<file path="src/rtl/hazard_stall_ctrl.sv">
// rtl/hazard_stall_ctrl.sv - load-use / branch / memory-wait stall and flush controller
// Optional performance counters (StallCnt, FlushCnt) are built when HAZARD_PERF_CNT_EN is defined.
module hazard_stall_ctrl #(
  parameter int unsigned TIMEOUT_CYC = 255,
  parameter int unsigned CNT_W       = 32
) (
  input  logic             clk,
  input  logic             rst,
  input  logic [4:0]       Rs1_D,
  input  logic [4:0]       Rs2_D,
  input  logic [4:0]       Rd_E,
  input  logic             MemRead_E,
  input  logic             PCSrc_E,
  input  logic             MemReq_M,
  input  logic             MemReady_M,
  output logic             Stall_F,
  output logic             Stall_D,
  output logic             Stall_E,
  output logic             Stall_M,
  output logic             Flush_D,
  output logic             Flush_E,
  output logic             Flush_W,
  output logic             MemTimeout
`ifdef HAZARD_PERF_CNT_EN
  ,
  output logic [CNT_W-1:0] StallCnt,
  output logic [CNT_W-1:0] FlushCnt
`endif
);

  localparam int unsigned WAIT_W = (TIMEOUT_CYC < 2) ? 1 : $clog2(TIMEOUT_CYC + 1);
  localparam logic [WAIT_W-1:0] WAIT_MAX = WAIT_W'(TIMEOUT_CYC);

  if (CNT_W == 0) begin : g_bad_cnt_w
    $error("CNT_W must be at least 1");
  end

  typedef enum logic [1:0] {
    RUN      = 2'd0,
    MEM_WAIT = 2'd1,
    ERROR    = 2'd2
  } state_t;

  state_t            state_q, state_d;
  logic [WAIT_W-1:0] wait_q, wait_d;
  logic              timeout_q;
  logic              freeze;
  logic              load_use;

  always_ff @(posedge clk) begin
    if (rst) begin
      state_q   <= RUN;
      wait_q    <= '0;
      timeout_q <= 1'b0;
    end else begin
      state_q   <= state_d;
      wait_q    <= wait_d;
      timeout_q <= timeout_q | (state_q == ERROR);
    end
  end

  always_comb begin
    state_d = state_q;
    wait_d  = wait_q;
    case (state_q)
      RUN: begin
        if (MemReq_M && !MemReady_M) begin
          state_d = MEM_WAIT;
          wait_d  = '0;
        end
      end
      MEM_WAIT: begin
        if (MemReady_M) begin
          state_d = RUN;
        end else if (wait_q == WAIT_MAX) begin
          state_d = ERROR;
        end else if (wait_q != '1) begin
          wait_d = wait_q + WAIT_W'(1);
        end
      end
      ERROR:   state_d = ERROR;
      default: state_d = RUN;
    endcase
  end

  // A freeze holds E, so a branch or load-use seen there is re-evaluated once the freeze lifts.
  assign freeze = ((state_q == RUN) && MemReq_M && !MemReady_M) ||
                  ((state_q == MEM_WAIT) && !MemReady_M) ||
                  (state_q == ERROR);

  assign load_use = MemRead_E && (Rd_E != 5'd0) && ((Rd_E == Rs1_D) || (Rd_E == Rs2_D));

  always_comb begin
    Stall_F = 1'b0;
    Stall_D = 1'b0;
    Stall_E = 1'b0;
    Stall_M = 1'b0;
    Flush_D = 1'b0;
    Flush_E = 1'b0;
    Flush_W = 1'b0;
    if (rst) begin
      Flush_D = 1'b1;
      Flush_E = 1'b1;
      Flush_W = 1'b1;
    end else if (freeze) begin
      Stall_F = 1'b1;
      Stall_D = 1'b1;
      Stall_E = 1'b1;
      Stall_M = 1'b1;
      Flush_W = 1'b1;
    end else if (PCSrc_E) begin
      Flush_D = 1'b1;
      Flush_E = 1'b1;
    end else if (load_use) begin
      Stall_F = 1'b1;
      Stall_D = 1'b1;
      Flush_E = 1'b1;
    end
  end

  assign MemTimeout = timeout_q;

`ifdef HAZARD_PERF_CNT_EN
  logic [CNT_W-1:0] stall_cnt_q;
  logic [CNT_W-1:0] flush_cnt_q;

  always_ff @(posedge clk) begin
    if (rst) begin
      stall_cnt_q <= '0;
      flush_cnt_q <= '0;
    end else begin
      if (Stall_F) stall_cnt_q <= stall_cnt_q + CNT_W'(1);
      if (Flush_E) flush_cnt_q <= flush_cnt_q + CNT_W'(1);
    end
  end

  assign StallCnt = stall_cnt_q;
  assign FlushCnt = flush_cnt_q;
`endif

endmodule

</file>
<file path="config.mk">
export PLATFORM = asap7
export DESIGN_NAME = hazard_stall_ctrl
export DESIGN_NICKNAME = d
export VERILOG_FILES = /design/src/rtl/hazard_stall_ctrl.sv
export SDC_FILE = /design/constraint.sdc
export NUM_CORES = 1
export LEC_CHECK = 0
export BUFFER_PORTS_ARGS = -buffer_cell BUFx2_ASAP7_75t_R
export CAP_MARGIN = 5
export CORE_ASPECT_RATIO = 0.9
export CORE_MARGIN = 1
export CORE_UTILIZATION = 56
export CORNER = BC
export CTS_CLUSTER_SIZE = 14
export DETAILED_ROUTE_END_ITERATION = 8
export HOLD_SLACK_MARGIN = 2.0
export PLACE_DENSITY = 0.91
export REMOVE_ABC_BUFFERS = 1
export SLEW_MARGIN = 10
export SYNTH_ARGS = -nofsm -noshare
export SYNTH_HDL_FRONTEND = slang
export SYNTH_SLANG_ARGS = --single-unit
</file>
<file path="constraint.sdc">
# times in ps, capacitances in fF
create_clock -name clk -period 310 [get_ports clk]
set_clock_uncertainty 5 [all_clocks]
set_input_delay 31 -clock clk [delete_from_list [all_inputs] [get_ports clk]]
set_output_delay 31 -clock clk [all_outputs]
set_load 10 [all_outputs]
</file>
# After elaboration in Yosys (flattened, before gate mapping)

Index checks and enable logic that the tools add are counted.
W data, S select, Z words.

Bitwise logic cells: 1
Muxes and demuxes: 22
Add/sub/neg operators: 1
Reduce and logical (&&, ||, !) cells: 15
Equal/unequal tests: 11

Operators with widths:

| kind                  | number |
|---|---|
| $mux W8               | 4 |
| $pmux W8 S2           | 1 |
| $mux W1               | 13 |
| $eq A5 B5 Y1          | 2 |
| $add A8 B1 Y8 const B | 1 |
| $eq A8 B8 Y1 const B  | 1 |
| $ne A2 B2 Y1 const B  | 4 |
| $ne A8 B8 Y1 const B  | 1 |
| $logic_and A1 B1 Y1   | 6 |
| $mux W2               | 3 |
| $pmux W2 S3           | 1 |
| $reduce_and A5 Y1     | 1 |
| $reduce_bool A5 Y1    | 1 |
| $logic_or A1 B1 Y1    | 3 |
| $ne A3 B3 Y1 const B  | 1 |
| $eq A2 B1 Y1 const B  | 1 |
| $eq A2 B2 Y1 const B  | 1 |
| $logic_not A2 Y1      | 1 |
| $reduce_and A2 Y1     | 1 |
| $reduce_bool A2 Y1    | 1 |
| $logic_not A1 Y1      | 1 |
| $or A1 B1 Y1          | 1 |

Logic and storage cells: 53
Input bits: 21
Output and inout port bits: 8
Bits in registers: 11

# Depth between registers and ports, before layout

Gate-level depths: netlist of the first run.

Depth after elaboration: 7
Depth in mapped cells: 5
Depth with buffers taken out: 4

# Worst setup path after synthesis of the first run

Ideal clock, no wire load.

Path kind: input -> output
From: input port Rs1_D[2]
To: output port Stall_F
Path buffers: 1
Data arrival time: 178.1 ps
Path slack: 95.9 ps
Cell stages on the path: 5
Required time: 274.0 ps
Cells stage by stage: XOR2x2 > OR5x1 > NAND2x1 > AO32x1 > BUFx2

Word-level cells in the longest chain between the ends: 7

RTL lines:

| item                 | line | text |
|---|---|---|
| start, declared      | 9    | `input logic [4:0] Rs1_D,` |
| $eq A5 B5 Y1         | 91   | `assign load_use = MemRead_E && (Rd_E != 5'd0) && ((Rd_E == Rs1_D) \|\| (Rd_E == Rs2_D));` |
| $logic_or A1 B1 Y1   | 91   |  |
| $logic_and A1 B1 Y1  | 91   |  |
| $mux W1 (4 in a row) | -    |  |
| end, declared        | 16   | `output logic Stall_F,` |

No other way between the ends.

# Worst setup path in the final report of the first run

From: register state_q[1]
To: output port Flush_E

Word-level cells in the longest chain between the ends: 7
Elaborated cells on any way between the ends: 10
Classes of those cells: eq/ne: 2; mux: 2; reduce/logical: 6

RTL lines:

| item                             | line | text |
|---|---|---|
| start, declared                  | 44   | `state_t state_q, state_d;` |
| start signal, assigned           | 56   | `state_q <= state_d;` |
| $logic_not A2 Y1                 | 87   | `assign freeze = ((state_q == RUN) && MemReq_M && !MemReady_M) \|\|` |
| $logic_and A1 B1 Y1 (2 in a row) | 87   |  |
| $logic_or A1 B1 Y1               | 87   |  |
| $logic_or A1 B1 Y1 (*)           | 88   | `((state_q == MEM_WAIT) && !MemReady_M) \|\|` |
| $mux W1 (*)                      | 105  | `end else if (freeze) begin` |
| $mux W1 (*)                      | 101  | `if (rst) begin` |
| end, declared                    | 21   | `output logic Flush_E,` |

Every way passes the cells marked *; elsewhere a longest branch is shown, timed or not.

==> flow_metrics.env, run 1 <==
export IMPL_p_int_mw=0.0894
export IMPL_grt_total_usage=0.0694
export IMPL_htreeDepth=1
export IMPL_comb_power_share=0.299
export IMPL_ant_nets=0
export IMPL_grt_ovfl_total=0
export IMPL_syn_instance_count=98
export IMPL_start_util=0.588
export IMPL_worst_pin_slew_ps=69.4
export IMPL_ios=29
export IMPL_synthToLayoutAreaGrowth_pct=21.2
export IMPL_critPathKind="reg2out"
export IMPL_place_congestion=0.493
export IMPL_final_hold_viol_count=0
export IMPL_drt_total_wl_um=253
export IMPL_outcome="finished clean"
export IMPL_ctsHoldBuffers=0
export IMPL_post_route_period_util=0.720
export IMPL_required_ps=274
export IMPL_seqPwrFrac=0.421
export IMPL_crit_family="buffers and inverters"
export IMPL_drv_cap=0
export IMPL_finalCriticalPeriod_ps=223
export IMPL_yosys_most_used_dff="DFFHQNx1"
export IMPL_drive_above_1_share=0.480
export IMPL_wire_per_inst_um=1.63
export IMPL_place_area_um2=15.0
export IMPL_hpwl_um=199
export IMPL_slew_headroom=0.783
export IMPL_grt_pass1_wl_um=400
export IMPL_synth_async_reset_ratio=0
export IMPL_fp_dieW_um=7.01
export IMPL_cts_resized=0
export IMPL_core_area_um2=21.5
export IMPL_cp_end_kind="output pin"
export IMPL_fin_area_um2=15.3
export IMPL_leakage_nw=9.03
export IMPL_synth_yosys_seq_area_share=0.254
export IMPL_viasPerCell=6.53
export IMPL_crit_path_cell_trace="INVx1 > NAND2x1 > AO31x2 > AO31x2 > BUFx2"
export IMPL_ctsRootBufferMaster="BUFx2"
export IMPL_rrSetupSlack_ps=122
export IMPL_pwr_share_clk=0.280
export IMPL_antenna_cells=0
export IMPL_avgSynthCellArea_um2=0.129
export IMPL_fin_worst_hold_slack_ps=14.8
export IMPL_max_freq_ghz=4.48
export IMPL_drv_slew=0
export IMPL_cp_start_kind="flop"
export IMPL_max_stage_delay_ps=40
export IMPL_crit_fanout=6
export IMPL_final_setup_viol_count=0
export IMPL_clock_sinks=11
export IMPL_rsz0062_at_grt="false"
export IMPL_row_count=16
export IMPL_critPathBufInv=2
export IMPL_cts_setup_buffers=0
export IMPL_dr_pass1_iters=2
export IMPL_cp_common_cell="AO31x2"
export IMPL_switchingPower_mw=0.0411
export IMPL_fill_cells=117
export IMPL_io_buffers=28
export IMPL_cts_buffers=3
export IMPL_grt_pass1_vias=969
export IMPL_min_path_type="in2reg"
export IMPL_clk_pin_slew_ps=17
export IMPL_tritoncts="done"
export IMPL_num_vias=1012
export IMPL_tns_ps=0
export IMPL_instances_no_fill=155
export IMPL_drt_iter0_drc=23
export IMPL_synth_cell_types=26
export IMPL_clk_path_buf_depth=2
export IMPL_synth_cell_area_um2=12.6
export IMPL_final_nets=145
export IMPL_layout_common_cells="BUFx2, DFFHQNx1, XOR2x2, NOR2x1"
export IMPL_arrival_ps=187
export IMPL_irDropWorstVdd_mv=2.99
export IMPL_cpMaxStageDelayCell="DFFHQNx1"
export IMPL_ys_seq_elements=11
export IMPL_drcViolationCount=0
export IMPL_sw_frac_of_total=0.315
export IMPL_p_per_area_nw_per_um2=8530
export IMPL_final_common_cell="BUFx2"
export IMPL_dp_cells=151
export IMPL_clk_latency_ps=31
export IMPL_dieArea_um2=45.6
export IMPL_ys_warn_count=1
export IMPL_fp_dieH_um=6.51
export IMPL_grt_max_degree=14
[final timing paths]
| check | startpoint | to | depth (start not counted) |
|---|---|---|---|
| max | state_q[1] | Flush_E | 5 |
| min | rst | state_q[1] | 2 |
| max reg2reg | wait_q[0] | state_q[1] | 4 |
| min reg2reg | MemTimeout | MemTimeout | 1 |
[power by group through the flow]
stage	logic, mW	registers, mW	clock network [mW]
global placement	0.0386	0.0568	0
finish	0.0390	0.0549	0.0366
global route	0.0400	0.0550	0.0379
detailed placement	0.0390	0.0568	0
CTS	0.0390	0.0549	0.0361
floorplan	0.0263	0.0567	0
[metrics by stage]
step / power (mW) / utilization / worst slack (ps)
3_3_place_gp: 0.0954 / 0.700 / 114
5_1_grt: 0.133 / 0.713 / 81.3
4_1_cts: 0.130 / 0.713 / 88.4
3_5_place_dp: 0.0958 / 0.700 / 110
2_1_floorplan: 0.0830 / - / 107
6_report: 0.131 / 0.713 / 86.8
[cells in the mapped netlist, types with 3 or more instances]
| library cell | n | area share |
|---|---|---|
| NOR2x1 | 9 | 0.062 |
| DFFHQNx1 | 11 | 0.25 |
| OR3x1 | 4 | 0.028 |
| NAND2x1 | 5 | 0.035 |
| AND2x2 | 3 | 0.021 |
| OAI21x1 | 4 | 0.037 |
| OR4x1 | 8 | 0.065 |
| XOR2x2 | 10 | 0.13 |
| OA211x2 | 3 | 0.028 |
| BUFx2 | 6 | 0.035 |
| OA21x2 | 5 | 0.040 |
| INVx1 | 8 | 0.028 |
[registers in the layout, summed over array words and instances, names as in the netlist]
register / cells
wait_q: 8
state_q: 2
MemTimeout: 1
[final cells by class]
type                    instances  area (um^2)  area share
multi-input cells              72         8.49       0.554
flip-flops and latches         11         3.21       0.210
repair buffers                 28         2.04       0.133
well taps                      32        0.933      0.0610
inverters                       8        0.350      0.0229
clock buffers                   4        0.292      0.0190
[cell families after synthesis]
logic type / count (synthesis) / synth area share
flip-flops: 11 / 0.254
buffers and inverters: 15 / 0.0739
AND/OR/NAND/NOR: 37 / 0.279
XOR/XNOR: 10 / 0.127
AO/OA/AOI/OAI: 25 / 0.266
[layer usage]
metal	GRT usage	wire (um)	up-vias
M4	0.0381	24	27
M6	0	0	0
M1	-	-	402
M3	0.139	124	81
M2	0.131	83	502
M7	0	0	-
M5	0.0322	19	0
[worst register-to-register path, stage delays in order (launching register included)]
cell and delay [ps]:
DFFHQNx1 55, OR4x1 44, OR3x2 35, OR4x1 30
AOI21x1 9
(Power assumes the default switching activity.)
==> run 2, diff against run 1 <==
CORE_UTILIZATION = 47   (was 56)
PLACE_DENSITY = 0.82   (was 0.91)
clock period = 185 ps   (was 310 ps; I/O delays follow)
==> run 2 against run 1 <==
Against the previous run: the flow now finishes with violations (negative setup slack); cell area rose by 9.9%; core utilization down 3.4 points; combinational power increased by 88%; register-to-register slack got worse by 120 ps; wire length increased by 14%; sequential power is 66% higher; clock-buffer cell count unchanged; worst setup slack got worse by 90 ps; sequential cell count did not move; sequential share of layout area down 1.8 points; largest cell class unchanged; largest power group unchanged.
==> flow_metrics.env, run 2 (synthesis gave the netlist of run 1 again) <==
export IMPL_wl_m4_um=26
export IMPL_reg2reg_to="wait_q[4]"
export IMPL_hpwl_um=240
export IMPL_grt_max_degree=14
export IMPL_antenna_cells=0
export IMPL_ios=29
export IMPL_cp_num_cells=5
export IMPL_grt_pass1_vias=1056
export IMPL_multi_input_area_um2=8.51
export IMPL_final_common_cell="BUFx2"
export IMPL_final_nets=158
export IMPL_start_util=0.509
export IMPL_final_setup_viol_count=5
export IMPL_outcome="complete, but fails checks"
export IMPL_ant_nets=0
export IMPL_dieArea_um2=51.6
export IMPL_p_per_area_nw_per_um2=13400
export IMPL_post_route_period_util=1.02
export IMPL_grt_total_usage=0.0681
export IMPL_rr_startpoint="state_q[1]"
export IMPL_clock_sinks=11
export IMPL_place_area_um2=15.9
export IMPL_tns_ps=-8.47
export IMPL_num_vias=1067
export IMPL_grt_pass1_wl_um=456
export IMPL_arrival_ps=165
export IMPL_instances_no_fill=170
export IMPL_startpoint="state_q[1]"
export IMPL_wl_m3_um=139
export IMPL_clk_path_buf_depth=2
export IMPL_crit_fanout=4
export IMPL_fin_area_um2=16.8
export IMPL_critPathBufInv=2
export IMPL_drt_iter0_drc=10
export IMPL_fill_cells=142
export IMPL_drv_slew=0
export IMPL_seq_area_um2=3.22
export IMPL_dr_pass1_iters=3
export IMPL_required_ps=162
export IMPL_dp_cells=162
export IMPL_fp_dieH_um=6.92
export IMPL_core_area_um2=24.8
export IMPL_finalCriticalPeriod_ps=188
export IMPL_row_count=17
export IMPL_final_hold_viol_count=0
export IMPL_power_mw=0.225
export IMPL_drive_above_1_share=0.559
export IMPL_max_stage_delay_ps=41
export IMPL_grt_ovfl_total=0
export IMPL_place_congestion=0.471
export IMPL_worst_pin_slew_ps=46.6
export IMPL_min_path_type="in2reg"
export IMPL_cpMaxStageDelayCell="DFFHQNx1"
export IMPL_synthToLayoutAreaGrowth_pct=33.3
export IMPL_leakage_nw=11.2
export IMPL_clk_latency_ps=30
export IMPL_drcViolationCount=0
export IMPL_worst_slack_ps=-3.27
export IMPL_drt_total_wl_um=288
export IMPL_clk_pin_slew_ps=16
export IMPL_cp_end_kind="output pin"
export IMPL_rrSetupSlack_ps=4
export IMPL_violations="negative setup slack"
export IMPL_viasPerCell=6.28
export IMPL_htreeDepth=1
export IMPL_wl_m2_um=99
export IMPL_crit_path_cell_trace="INVx2 > AO211x2 > NAND2x1 > AO32x1 > BUFx3"
export IMPL_endpoint="Stall_F"
export IMPL_critPathKind="reg2out"
export IMPL_cts_buffers=3
export IMPL_rsz0062_at_grt="true"
export IMPL_irDropWorstVdd_mv=4.69
export IMPL_tritoncts="done"
export IMPL_slew_headroom=0.854
export IMPL_min_path_cells=2
export IMPL_max_freq_ghz=5.31
export IMPL_reg2reg_depth=7
export IMPL_cp_start_kind="flop"
export IMPL_drv_cap=0
export IMPL_fp_dieW_um=7.46
export IMPL_io_buffers=28
export IMPL_largest_reg_flops=8
export IMPL_top_register="wait_q"
export IMPL_crit_family="compound AO/OA/AOI/OAI gates"
export IMPL_ctsRootBufferMaster="BUFx2"
export IMPL_wire_per_inst_um=1.69
export IMPL_layout_common_cells="BUFx2, BUFx3, DFFHQNx1, XOR2x2, NOR2x1"
## run 2: cell types whose count changed in the layout (fill, tap and decap cells not counted), sizes merged
cell / delta
BUF: +13
## run 2: worst min path at each step
stage                     from         end  slack (ps)
floorplan                  rst  MemTimeout           8
global placement    MemTimeout  MemTimeout          31
detailed placement  MemTimeout  MemTimeout          32
CTS                        rst  state_q[1]           4
global route               rst  state_q[1]           4
finish                     rst  state_q[1]           3
## run 2: area by class of cell
| type | instances | share of cell area |
|---|---|---|
| multi-input cells | 72 | 0.506 |
| clock buffers | 4 | 0.0173 |
| flip-flops and latches | 11 | 0.192 |
| repair buffers | 41 | 0.205 |
| well taps | 34 | 0.0589 |
| inverters | 8 | 0.0217 |
## run 2: timing repair
action,CTS,global route
gates cloned,0,0
gates resized for setup,9,7
hold buffers,0,0
setup buffers,3,1
pin swaps,2,2
setup endpoints to repair,7,6
## run 2: power breakdown
group	switching (mW)	leakage, nW	internal [mW]
Combinational	0.0372	9.17	0.0362
Clock	0.0316	0.174	0.0287
Sequential	0.000691	1.85	0.0906
## run 2: per-layer routing
layer / vias up / track usage / share of wire
M1: 428 / - / -
M2: 539 / 0.134 / 0.34
M3: 74 / 0.139 / 0.48
M4: 26 / 0.0267 / 0.090
M5: 0 / 0.0330 / 0.076
M6: 0 / 0 / 0
M7: - / 0 / 0
## run 2: stage by stage
step	worst slack (ps)	hold slack [ps]	utilization
after floorplan	0.213	8.23	-
after global placement	13.3	31.2	0.640
after detailed placement	10.6	32.1	0.640
after CTS	-1.44	3.60	0.669
after global routing	-6.14	4.31	0.679
final	-3.27	3.34	0.679
